**src/rtl/led_seq_pkg.sv**
```systemverilog
// Shared types for the LED sequencer: FSM states, pattern modes and flicker phase indices.
package led_seq_pkg;

    typedef enum logic [1:0] {
        ST_IDLE    = 2'b00,
        ST_COUNT   = 2'b01,
        ST_FLICKER = 2'b10,
        ST_DONE    = 2'b11
    } state_t;

    typedef enum logic [1:0] {
        MODE_ONEHOT = 2'b00,
        MODE_THERM  = 2'b01,
        MODE_BOUNCE = 2'b10,
        MODE_RSVD   = 2'b11
    } mode_t;

    localparam logic [2:0] FLK_ODD  = 3'd0;
    localparam logic [2:0] FLK_EVEN = 3'd1;
    localparam logic [2:0] FLK_MOD1 = 3'd2;
    localparam logic [2:0] FLK_MOD2 = 3'd3;
    localparam logic [2:0] FLK_MOD0 = 3'd4;
    localparam logic [2:0] FLK_ALL  = 3'd5;

endpackage

```
**src/rtl/led_pattern_gen.sv**
```systemverilog
// Combinational decode of sequencer state, latched mode, position and flicker phase
// into the LED bar pattern.
module led_pattern_gen
    import led_seq_pkg::*;
#(
    parameter int N_LEDS = 10,
    parameter int POS_W  = 4
) (
    input  state_t             state,
    input  mode_t              mode,
    input  logic [POS_W-1:0]   pos,
    input  logic [2:0]         flk,
    output logic [N_LEDS-1:0]  pattern
);

    // Reserved mode 11 falls through to one-hot, as does bounce.
    always_comb begin
        pattern = '0;
        unique case (state)
            ST_COUNT: begin
                for (int i = 0; i < N_LEDS; i++) begin
                    if (mode == MODE_THERM)
                        pattern[i] = (POS_W'(i) <= pos);
                    else
                        pattern[i] = (POS_W'(i) == pos);
                end
            end
            ST_FLICKER: begin
                for (int i = 0; i < N_LEDS; i++) begin
                    case (flk)
                        FLK_ODD:  pattern[i] = ((i % 2) == 1);
                        FLK_EVEN: pattern[i] = ((i % 2) == 0);
                        FLK_MOD1: pattern[i] = ((i % 3) == 1);
                        FLK_MOD2: pattern[i] = ((i % 3) == 2);
                        FLK_MOD0: pattern[i] = ((i % 3) == 0);
                        default:  pattern[i] = 1'b1;
                    endcase
                end
            end
            ST_DONE:  pattern = '1;
            default:  pattern = '0;
        endcase
    end

endmodule

```
**src/rtl/led_sequencer.sv**
```systemverilog
// Step-driven LED bar sequencer: count/bounce run, flicker loops, then done.
// Optional PWM dimming via the brightness port when LED_SEQUENCER_PWM_EN is defined.
module led_sequencer
    import led_seq_pkg::*;
#(
    parameter int N_LEDS        = 10,
    parameter int FLICKER_LOOPS = 2
) (
    input  logic              clk,
    input  logic              reset,
    input  logic              step,
    input  logic              restart,
    input  logic [1:0]        mode,
`ifdef LED_SEQUENCER_PWM_EN
    input  logic [3:0]        brightness,
`endif
    output logic [N_LEDS-1:0] leds,
    output logic              done
);

    localparam int POS_W = $clog2(N_LEDS);
    localparam logic [POS_W-1:0] POS_LAST = POS_W'(N_LEDS - 1);

    state_t             state, state_n;
    mode_t              mode_q, mode_n;
    logic [POS_W-1:0]   pos, pos_n;
    logic               dir_down, dir_down_n;
    logic [2:0]         flk, flk_n;
    logic [3:0]         loop_cnt, loop_cnt_n;
    logic [N_LEDS-1:0]  pattern;

    always_comb begin
        state_n    = state;
        mode_n     = mode_q;
        pos_n      = pos;
        dir_down_n = dir_down;
        flk_n      = flk;
        loop_cnt_n = loop_cnt;
        if (restart) begin
            state_n    = ST_IDLE;
            pos_n      = '0;
            dir_down_n = 1'b0;
            flk_n      = FLK_ODD;
            loop_cnt_n = '0;
        end else if (step) begin
            unique case (state)
                ST_IDLE: begin
                    mode_n     = mode_t'(mode);
                    pos_n      = '0;
                    dir_down_n = 1'b0;
                    state_n    = ST_COUNT;
                end
                ST_COUNT: begin
                    if (mode_q == MODE_BOUNCE) begin
                        if (!dir_down) begin
                            if (pos == POS_LAST) begin
                                dir_down_n = 1'b1;
                                pos_n      = pos - POS_W'(1);
                            end else begin
                                pos_n = pos + POS_W'(1);
                            end
                        end else if (pos == '0) begin
                            state_n    = ST_FLICKER;
                            flk_n      = FLK_ODD;
                            loop_cnt_n = '0;
                        end else begin
                            pos_n = pos - POS_W'(1);
                        end
                    end else if (pos == POS_LAST) begin
                        state_n    = ST_FLICKER;
                        flk_n      = FLK_ODD;
                        loop_cnt_n = '0;
                    end else begin
                        pos_n = pos + POS_W'(1);
                    end
                end
                ST_FLICKER: begin
                    // Repeat passes restart at the even phase, not the odd one.
                    if (flk != FLK_ALL) begin
                        flk_n = flk + 3'd1;
                    end else if ((int'(loop_cnt) + 1) < FLICKER_LOOPS) begin
                        flk_n      = FLK_EVEN;
                        loop_cnt_n = loop_cnt + 4'd1;
                    end else begin
                        state_n = ST_DONE;
                    end
                end
                default: state_n = state;
            endcase
        end
    end

    // Decode the next state so the registered LEDs change on the same edge as the FSM.
    led_pattern_gen #(
        .N_LEDS (N_LEDS),
        .POS_W  (POS_W)
    ) u_pattern (
        .state   (state_n),
        .mode    (mode_n),
        .pos     (pos_n),
        .flk     (flk_n),
        .pattern (pattern)
    );

`ifdef LED_SEQUENCER_PWM_EN
    logic [3:0] pwm_cnt;
    logic       pwm_on;

    assign pwm_on = (pwm_cnt < brightness) || (brightness == 4'hF);

    always_ff @(posedge clk or negedge reset) begin
        if (!reset)
            pwm_cnt <= '0;
        else
            pwm_cnt <= pwm_cnt + 4'd1;
    end
`endif

    always_ff @(posedge clk or negedge reset) begin
        if (!reset) begin
            state    <= ST_IDLE;
            mode_q   <= MODE_ONEHOT;
            pos      <= '0;
            dir_down <= 1'b0;
            flk      <= FLK_ODD;
            loop_cnt <= '0;
            leds     <= '0;
            done     <= 1'b0;
        end else begin
            state    <= state_n;
            mode_q   <= mode_n;
            pos      <= pos_n;
            dir_down <= dir_down_n;
            flk      <= flk_n;
            loop_cnt <= loop_cnt_n;
`ifdef LED_SEQUENCER_PWM_EN
            leds     <= pattern & {N_LEDS{pwm_on}};
`else
            leds     <= pattern;
`endif
            done     <= (state_n == ST_DONE);
        end
    end

endmodule

```
**config.mk**
```make
export PLATFORM = ihp-sg13g2
export DESIGN_NAME = led_sequencer
export DESIGN_NICKNAME = d
export VERILOG_FILES = /design/src/rtl/led_seq_pkg.sv /design/src/rtl/led_pattern_gen.sv /design/src/rtl/led_sequencer.sv
export SDC_FILE = /design/constraint.sdc
export NUM_CORES = 1
export LEC_CHECK = 0
export CORE_MARGIN = 20
export CORE_UTILIZATION = 35
export DETAILED_ROUTE_END_ITERATION = 8
export DONT_BUFFER_PORTS = 1
export PLACE_DENSITY = 0.5
export SLEW_MARGIN = 20
export SYNTH_ARGS = -nofsm -noshare
export SYNTH_HDL_FRONTEND = slang
export SYNTH_SLANG_ARGS = --single-unit
```
**constraint.sdc**
```tcl
create_clock -name clk -period 1.4 [get_ports clk]
set_input_delay 0.28 -clock clk [delete_from_list [all_inputs] [get_ports clk]]
set_output_delay 0.28 -clock clk [all_outputs]
set_load 0.02 [all_outputs]
```
==> run_results.csv, run 1 <==
group,metric,value,unit
sta,slew_viol_final,0,
cells_and_area,final_util,42.8,%
grt,grt_antenna_before_repair,0,
sta,finalHoldViolations,0,
pwr,internal_power,1.27,mW
placed_design,port_buffers,0,
floorplan,rows,25,
grt,grt_pass1_vias,1742,
placed_design,place.gp.congestion,0.468,
cells_and_area,syn2layout_area_growth,18.7,%
worst_setup_path,cp-startpoint,"mode_q[0]$_DFF_PN0_",
detailed_routing,drtIter0Drc,110,
detailed_routing,wl_metal2,3.73,mm
cells_and_area,fillers,584,
floorplan,start_util,36.1,%
detailed_routing,dr_wl_metal4,124,µm
sta,timing.setup.tns,-0.575,ns
cts,tritoncts,"built",
placed_design,hpwl,5.02,mm
cts,cts.htree.levels,2,
pwr,clkPwrFrac,20.4,%
synth,synth_area,3310,µm²
grt,overflow,0,
synth,avgSynthCellArea,15.5,µm²
floorplan,tap_cells,0,
cells_and_area,seq_area,1330,µm²
synth,yosys_most_used_dff,"dfrbpq_1",
detailed_routing,finalWirelength,6.68,mm
pwr,p_sw,0.265,mW
sta,grt_setup_unrepaired,"yes",
worst_hold_path,hold_path.class,"in -> reg",
synth,syn-num-nets,219,
cts,cts_buffer_depth,2,
synth,syn_inst,213,
floorplan,die_h,137,µm
grt,grt_pass1_wl,10.3,mm
floorplan,pin_count,17,
run,max_cap_viol_count,0,
cells_and_area,drive_gt1_share,18.0,%
sta,whs,0.121,ns
cells_and_area,nets,291,
worst_hold_path,hold_path.startpoint,"restart",
worst_setup_path,end_kind,"flop",
worst_setup_path,cp_max_fo,5,
sta,drv_fanout,0,
detailed_routing,detail-route-antenna-nets,0,
pwr,p_per_area,391,nW/µm²
worst_setup_path,crit_type,"reg -> reg",
sta,final-setup-viol-count,10,
sta,relSlewSlack,90.6,%
cells_and_area,multi_input_area,1870,µm²
synth,ys_seq_area_share,40.0,%
cts,clk_pin_slew,0.06,ns
sta,fmax,674,MHz
detailed_routing,wl_metal3,2.82,mm
detailed_routing,via_count,1769,
pwr,seq_power_share,69.8,%
cells_and_area,diodes,0,
detailed_routing,via_per_inst,6.23,
status,outcome,"finished with violations",
detailed_routing,drcViolationCount,0,
sta,tightest_slew,0.235,ns
detailed_routing,drtPass1Iterations,4,
synth,yosysWarnings,1,
detailed_routing,drt-wirelength-per-cell,23.5,µm
synth,synth-seq-cells,27,
cts,clkSinkCount,27,
status,violations,"setup timing",
cts,cts_buffers,5,
floorplan,die_x,137,µm
pwr,p_comb_share,9.8,%
pwr,vdd_drop_max,0.00260,V
cts,cts_root_buf,"buf_4",
floorplan,die_area,18800,µm²
worst_setup_path,timing.rr.start,"mode_q[0]$_DFF_PN0_",
worst_setup_path,crit_required,1.48,ns
pwr,switching_share,17.3,%
grt,grt_max_degree,28,
sta,finalCritPeriodShare,106,%
sta,min_period,1.48,ns
sta,timing.final.ws_setup,-0.0840,ns
sta,fin_skew,0.0157,ns
floorplan,core_area,9160,µm²
worst_setup_path,arrival,1.56,ns
synth,synth_cell_types,39,
cts,insertion_delay,0.21,ns
pwr,leakagePower,343,nW
worst_setup_path,worstSetupStartpointType,"flop",
grt,grt_use_total,4.79,%
-- logic make-up after synthesis --
group	share of synthesized area (%)
flip-flops	40.0
XOR/XNOR	0.878
AND/OR/NAND/NOR	31.7
AO/OA/AOI/OAI	16.8
multiplexers	5.60
buffers and inverters	4.99
-- stage by stage --
stage                     total power [mW]  std cells  area, µm²  setup WS, ns
after floorplan                       1.18        213       3310        0.0853
after global placement                1.23        258       3620        -0.107
after detailed placement              1.22        258       3620        -0.100
after CTS                             1.54        279       3840       -0.0744
after global routing                  1.59        284       3920        -0.190
final                                 1.54        284       3920       -0.0840
-- synth_stat cells, types with 5 or more instances --
cell type,count,area share (%)
nand2_1,13,2.9
nor2b_1,6,1.6
nand2b_1,9,2.5
a21o_1,5,1.9
and2_1,10,2.7
nor4_1,6,2.0
mux2_1,8,4.4
a221oi_1,5,2.2
o21ai_1,18,4.9
dfrbpq_1,27,40
nor2_1,12,2.6
inv_1,7,1.2
nand3b_1,5,1.9
a21oi_1,20,5.5
nor3_1,5,1.4
-- cell type report --
cell class | count | area share (%)
Multi-Input combinational cell | 168 | 47.6
Clock buffer | 5 | 1.85
Inverter | 11 | 1.90
Sequential cell | 27 | 33.9
Timing Repair Buffer | 72 | 14.6
Clock inverter | 1 | 0.139
-- routing by layer --
metal,GRT usage (%),share of wire (%)
Metal2,12.1,56
Metal5,0,0.15
Metal4,0,1.9
Metal3,7.58,42
-- timing repair --
item | CTS | global route
pin swaps | 12 | 12
setup buffers | 15 | 7
resized for setup | 3 | 11
hold buffers | 0 | 0
endpoints found under the setup margin | 10 | 12
-- flip-flops by register name, indices dropped and copies added, names as in the netlist --
register,cells
done,1
dir_down,1
mode_q,2
pos,4
leds,10
state,2
loop_cnt,4
flk,3
-- final timing paths --
path	slack (ns)	cells after the start	end
min reg2reg	0.29	1	loop_cnt[1]$_DFFE_PN0P_
max reg2reg	-0.08	10	leds[9]$_DFF_PN0_
min	0.12	1	dir_down$_DFFE_PN0P_
max	-0.08	10	leds[9]$_DFF_PN0_
min in group asynchronous	0.17	0	state[0]$_DFF_PN0_
max in group asynchronous	1.19	0	done$_DFF_PN0_
-- power by group through the flow --
| stage | Combinational (mW) | Sequential (mW) | Clock (mW) |
|---|---|---|---|
| 2_1_floorplan | 0.0972 | 1.08 | 0 |
| 3_3_place_gp | 0.142 | 1.08 | 0 |
| 3_5_place_dp | 0.141 | 1.08 | 0 |
| 4_1_cts | 0.144 | 1.07 | 0.325 |
| 5_1_grt | 0.164 | 1.07 | 0.357 |
| 6_report | 0.151 | 1.07 | 0.313 |
-- cell usage in the layout (no fill, tap or decap), types with 3 or more instances in the layout --
cell type   n
buf_1      63
dfrbpq_1   23
o21ai_1    18
a21oi_1    17
nand2_1    12
nor2_1     11
nand2b_1    9
and2_1      9
inv_1       8
mux2_1      8
a21oi_2     6
buf_4       6
buf_2       6
nor2b_1     5
nor4_2      5
nor4_1      5
nand3b_1    5
a21o_1      5
a221oi_1    5
nand3_1     4
and4_1      4
or2_1       4
nor3_1      4
dfrbpq_2    4
nand2b_2    3
or3_1       3
nor2_2      3
a22oi_1     3
nand4_1     3
-- critical path: stages, from the launching register on --
cell and delay [ns]:
dfrbpq_2 0.20, nand3b_1 0.13, buf_8 0.11, nor4_2 0.11, buf_2 0.13, o21ai_1 0.06, a22oi_1 0.17, buf_1 0.13
and2_2 0.12, a21o_1 0.13, o21ai_1 0.06
Note: power is estimated with default switching activity, not from simulation.
==> inputs of run 2 (changes only) <==
Clock period 1.4 ns to 1.6 ns, I/O delays scaled along.
==> run 2 against run 1 <==
Effect of this change: worst setup slack gained 0.17 ns; largest cell class unchanged; sequential cell count unchanged; final area fell by 10%; the run now ends clean.
==> run_results.csv, run 2 (synthesized netlist as in run 1, its figures left out) <==
group,metric,value,unit
cells_and_area,most-common-layout-cells,"buf_1, dfrbpq_1, a21oi_1",
grt,overflow,0,
floorplan,die_h,137,µm
cts,tritoncts,"built",
cells_and_area,drive_gt1_share,14.5,%
sta,slew_viol_final,0,
cts,insertion_delay,0.20,ns
sta,relSlewSlack,88.7,%
pwr,p_per_area,374,nW/µm²
placed_design,port_buffers,0,
cells_and_area,layout_commonest_cell,"buf_1",
grt,use_metal4,0.0246,%
worst_setup_path,arrival,1.59,ns
floorplan,die_x,137,µm
floorplan,rows,25,
grt,grt_max_degree,28,
detailed_routing,finalWirelength,6.29,mm
floorplan,tap_cells,0,
sta,min_period,1.51,ns
pwr,leakagePower,359,nW
cts,clkSinkCount,27,
sta,fmax,662,MHz
grt,grt_use_total,4.59,%
sta,finalHoldViolations,0,
cells_and_area,nets,248,
grt,top_usage_layer,"Metal2",
grt,use_metal3,6.77,%
cells_and_area,largest_reg_flops,10,
cells_and_area,fillers,611,
cells_and_area,diodes,0,
cts,cts_buffers,5,
worst_setup_path,crit_type,"reg -> reg",
grt,grt_pass1_wl,9.94,mm
worst_setup_path,cp_max_fo,4,
placed_design,dp_cells,227,
pwr,finalPower,1.32,mW
detailed_routing,drt-wirelength-per-cell,26.1,µm
detailed_routing,via_per_inst,6.71,
floorplan,start_util,36.1,%
cts,clk_pin_slew,0.06,ns
grt,metal2_usage,12.3,%
detailed_routing,drtPass1Iterations,4,
run,max_cap_viol_count,0,
cells_and_area,syn2layout_area_growth,6.64,%
floorplan,core_area,9160,µm²
floorplan,die_area,18800,µm²
cts,cts_root_buf,"buf_4",
placed_design,hpwl,4.70,mm
detailed_routing,detail-route-antenna-nets,0,
cts,cts.htree.levels,2,
worst_setup_path,end_kind,"flop",
sta,tightest_slew,0.282,ns
grt,grt_antenna_before_repair,0,
grt,grt_pass1_vias,1572,
worst_hold_path,hold_path.class,"in -> reg",
placed_design,place.gp.congestion,0.470,
sta,whs,0.164,ns
status,outcome,"finished clean",
cells_and_area,stdcell_count,241,
cells_and_area,final_util,38.5,%
worst_setup_path,worstSetupStartpointType,"flop",
cells_and_area,finalInstanceArea,3530,µm²
sta,fin_skew,0.0100,ns
floorplan,pin_count,17,
sta,final-setup-viol-count,0,
placed_design,placed_area,3370,µm²
cts,cts_buffer_depth,2,
detailed_routing,drcViolationCount,0,
sta,drv_fanout,0,
cells_and_area,regMostFlops,"leds",
detailed_routing,via_count,1618,
pwr,vdd_drop_max,0.00253,V
cells_and_area,reg_top3,"leds (10), loop_cnt (4), pos (4)",
sta,finalCritPeriodShare,94.4,%
detailed_routing,drtIter0Drc,93,
worst_setup_path,crit_required,1.68,ns
[run 2: repair_timing]
action / in CTS / in global routing
hold buffers: 0 / 0
setup buffers: 0 / 8
resized for setup: 0 / 4
setup endpoints to repair: 0 / 7
[run 2: per-stage QoR]
stage	worst slack [ns]	setup TNS, ns
floorplan	0.285	0
CTS	0.0335	0
finish	0.0897	0
detailed placement	0.0753	0
global route	-0.0124	-0.0124
global placement	0.0370	0
[run 2: path summary, 6_finish.rpt]
check,startpoint,to,slack [ns],cells after the start
worst max-delay path,mode_q[1]$_DFF_PN0_,leds[4]$_DFF_PN0_,0.09,8
worst min-delay path,restart,dir_down$_DFFE_PN0P_,0.16,1
worst max register to register,mode_q[1]$_DFF_PN0_,leds[4]$_DFF_PN0_,0.09,8
worst min register to register,loop_cnt[3]$_DFFE_PN0P_,loop_cnt[3]$_DFFE_PN0P_,0.29,2
max in group asynchronous,reset,leds[0]$_DFF_PN0_,1.36,0
min in group asynchronous,reset,state[0]$_DFF_PN0_,0.21,0
[run 2: layout make-up]
class	count	area, µm²	area share (%)
Sequential cell	27	1330	37.6
Timing Repair Buffer	29	221	6.28
Clock inverter	1	5.44	0.154
Multi-Input combinational cell	168	1830	51.8
Inverter	11	74.4	2.11
Clock buffer	5	72.6	2.06
[run 2: routing by layer]
metal	wire length (µm)	up-vias
Metal5	0	-
Metal4	139	0
Metal3	2620	37
Metal2	3540	738
Metal1	-	843
[run 2: report_power, final]
group	internal, mW	total, mW	switching (mW)
Clock	0.118	0.267	0.149
Combinational	0.0524	0.115	0.0627
Sequential	0.927	0.935	0.00839
[run 2: worst max-delay path, stage by stage, from the launching register on]
cell and delay [ns]:
dfrbpq_1 0.19, buf_1 0.11, nor2b_1 0.19, a22oi_1 0.13
mux2_1 0.14, a221oi_1 0.27, a21oi_1 0.14, or3_1 0.17
nand3b_1 0.04
==> inputs of run 3 (changes only) <==
Settings changed: PLACE_DENSITY 0.5 to 0.53, SYNTH_HIERARCHICAL from default to 1.
==> run 3 against run 2 <==
Effect of this change: clock-buffer cell count stayed put; clock skew down 0.0059 ns; core utilization rose by 1.0 points; worst hold slack gained 0.013 ns; die area decreased by 8.9%; sequential power increased by 2.6%; synthesized cell count decreased by 11%; sequential share of layout area increased by 4.8 points; synthesized area fell by 12%; clock power shrank 2%; critical path depth unchanged; highest routed layer unchanged.
==> run_results.csv, run 3 <==
group,metric,value,unit
status,outcome,"finished clean",
grt,overflow,0,
floorplan,die_area,17200,µm²
worst_setup_path,cp_slowest_cell,"o21ai_1",
placed_design,placed_area,2950,µm²
synth,avgSynthCellArea,15.3,µm²
detailed_routing,finalWirelength,5.37,mm
sta,timing.setup.tns,0,ns
sta,slew_viol_final,0,
floorplan,rows,23,
cells_and_area,nets,223,
cells_and_area,drive_gt1_share,10.2,%
worst_setup_path,worstSetupStartpointType,"flop",
sta,finalCritPeriodShare,94.2,%
cells_and_area,largest_reg_flops,10,
floorplan,pin_count,17,
cells_and_area,diodes,0,
worst_setup_path,crit_type,"reg -> reg",
cells_and_area,regMostFlops,"leds",
placed_design,hpwl,3.92,mm
cts,cts_buffers,5,
worst_setup_path,cp_max_fo,6,
cts,cts_buffer_depth,2,
placed_design,place.gp.congestion,0.487,
synth,syn_inst,189,
worst_setup_path,crit_family,"simple AND/OR/NAND/NOR gates",
floorplan,start_util,36.7,%
sta,relSlewSlack,87.6,%
grt,grt_antenna_before_repair,0,
worst_setup_path,crit_required,1.67,ns
floorplan,die_x,131,µm
worst_setup_path,end_kind,"flop",
sta,timing.final.ws_setup,0.0935,ns
cts,cts_root_buf,"buf_4",
cts,tritoncts,"built",
placed_design,port_buffers,0,
synth,netlist_top_cells_area,"dfrbpq_1, o21ai_1, nand2_1, nor2_1, nor3_1",
worst_setup_path,cp_cell_sequence,"or2_2 -> or3_2 -> and2_1 -> o21ai_1 -> nand3_1 -> nor2_1 -> o21ai_1 -> a21oi_1",
synth,syn-num-nets,195,
grt,grt_pass1_vias,1383,
detailed_routing,drtPass1Iterations,4,
worst_hold_path,hold_path.class,"in -> reg",
worst_setup_path,arrival,1.58,ns
run,max_cap_viol_count,0,
cts,insertion_delay,0.19,ns
cells_and_area,final_util,39.5,%
grt,grt_use_total,4.42,%
cells_and_area,layout_commonest_cell,"o21ai_1",
synth,synth_cell_types,36,
detailed_routing,wl_metal2,2.75,mm
floorplan,core_area,7890,µm²
detailed_routing,wl_metal3,2.38,mm
detailed_routing,dr_wl_metal4,236,µm
pwr,leakagePower,310,nW
pwr,vdd_drop_max,0.00304,V
grt,grt_max_degree,28,
cells_and_area,reg_top3,"leds (10), loop_cnt (4), pos (4)",
sta,final-setup-viol-count,0,
cells_and_area,most-common-layout-cells,"o21ai_1, dfrbpq_1, buf_1",
worst_setup_path,slowest_delay,0.27,ns
detailed_routing,via_per_inst,6.80,
cts,cts.htree.levels,2,
grt,grt_pass1_wl,8.69,mm
synth,ys_seq_area_share,45.7,%
synth,yosysTopAreaCell,"dfrbpq_1",
detailed_routing,detail-route-antenna-nets,0,
sta,whs,0.177,ns
sta,drv_fanout,0,
synth,yosysWarnings,4,
cts,clkSinkCount,27,
cells_and_area,syn2layout_area_growth,7.64,%
placed_design,dp_slack,-0.0272,ns
detailed_routing,drcViolationCount,0,
synth,synth.top_cell.area_share,45.7,%
floorplan,die_h,131,µm
floorplan,tap_cells,0,
cells_and_area,stdcell_count,216,
worst_setup_path,path_common_cell,"o21ai_1",
cells_and_area,finalInstanceArea,3120,µm²
sta,fmax,664,MHz
synth,synth_area,2900,µm²
pwr,p_per_area,427,nW/µm²
detailed_routing,via_count,1468,
sta,fin_skew,0.00410,ns
cts,clk_pin_slew,0.05,ns
sta,tightest_slew,0.310,ns
synth,synth_common_cells,"o21ai_1, dfrbpq_1, nand2_1, inv_1, nor2_1",
detailed_routing,drt-wirelength-per-cell,24.9,µm
synth,yosys_most_used_dff,"dfrbpq_1",
synth,synth-seq-cells,27,
detailed_routing,drtIter0Drc,74,
synth,yosysMostFrequentCell,"o21ai_1",
pwr,finalPower,1.33,mW
sta,finalHoldViolations,0,
placed_design,dp_cells,201,
sta,min_period,1.51,ns
worst_setup_path,cp_num_buf_inv,0,
-- run 3: cell count changes after synthesis, moves of 5 or more --
| cell | previous run | this run |
|---|---|---|
| a21oi_1 | 20 | 8 |
| o21ai_1 | 18 | 28 |
| inv_1 | 7 | 13 |
| mux2_1 | 8 | 3 |
-- run 3: timing repair --
item,CTS,global route
gates resized for setup,0,3
cloned,0,0
pin swaps,1,6
setup buffers,2,7
hold buffers,0,0
setup endpoints to repair,1,10
-- run 3: kinds of logic (layout without fill, tap and decap cells) --
logic type / count (synthesis) / count (layout) / share of synthesized area [%]
mux: 5 / 5 / 3.26
simple gates: 94 / 94 / 30.4
buf+inv: 18 / 45 / 5.39
xor+xnor: 2 / 2 / 1.00
flops: 27 / 27 / 45.7
compound gates: 43 / 43 / 14.3
-- run 3: layout make-up --
class,instances,area (µm²)
clock buffer,5,72.6
clock inverter,1,5.44
fill,502,4770
inverter,13,70.8
multi-input combinational,144,1430
sequential,27,1320
timing repair buffer,26,220
-- run 3: per-layer routing --
metal	global-route usage [%]	up-vias	part of all wire (%)
Metal1	-	736	-
Metal2	11.7	681	51
Metal3	6.60	51	44
Metal4	0	0	4.4
Metal5	0	-	0
-- run 3: final timing paths --
kind / startpoint / endpoint / slack [ns] / cells after the start
hold / removal: restart / dir_down$_DFFE_PN0P_ / 0.18 / 1
setup / recovery: pos[2]$_DFF_PN0_ / leds[7]$_DFF_PN0_ / 0.09 / 8
max in group asynchronous: reset / leds[8]$_DFF_PN0_ / 1.35 / 0
hold reg to reg: loop_cnt[1]$_DFFE_PN0P_ / loop_cnt[1]$_DFFE_PN0P_ / 0.28 / 2
min in group asynchronous: reset / leds[2]$_DFF_PN0_ / 0.22 / 0
setup reg to reg: pos[2]$_DFF_PN0_ / leds[7]$_DFF_PN0_ / 0.09 / 8
-- run 3: power by group --
group | switching [mW] | internal (mW)
clock | 0.144 | 0.118
sequential | 0.0168 | 0.942
combinational | 0.0587 | 0.0511
total | 0.219 | 1.11
-- run 3: worst register-to-register path, stage by stage, from the launching register on --
cell,delay (ns)
dfrbpq_1,0.23
or2_2,0.17
or3_2,0.22
and2_1,0.09
o21ai_1,0.27
nand3_1,0.16
nor2_1,0.09
o21ai_1,0.08
a21oi_1,0.08
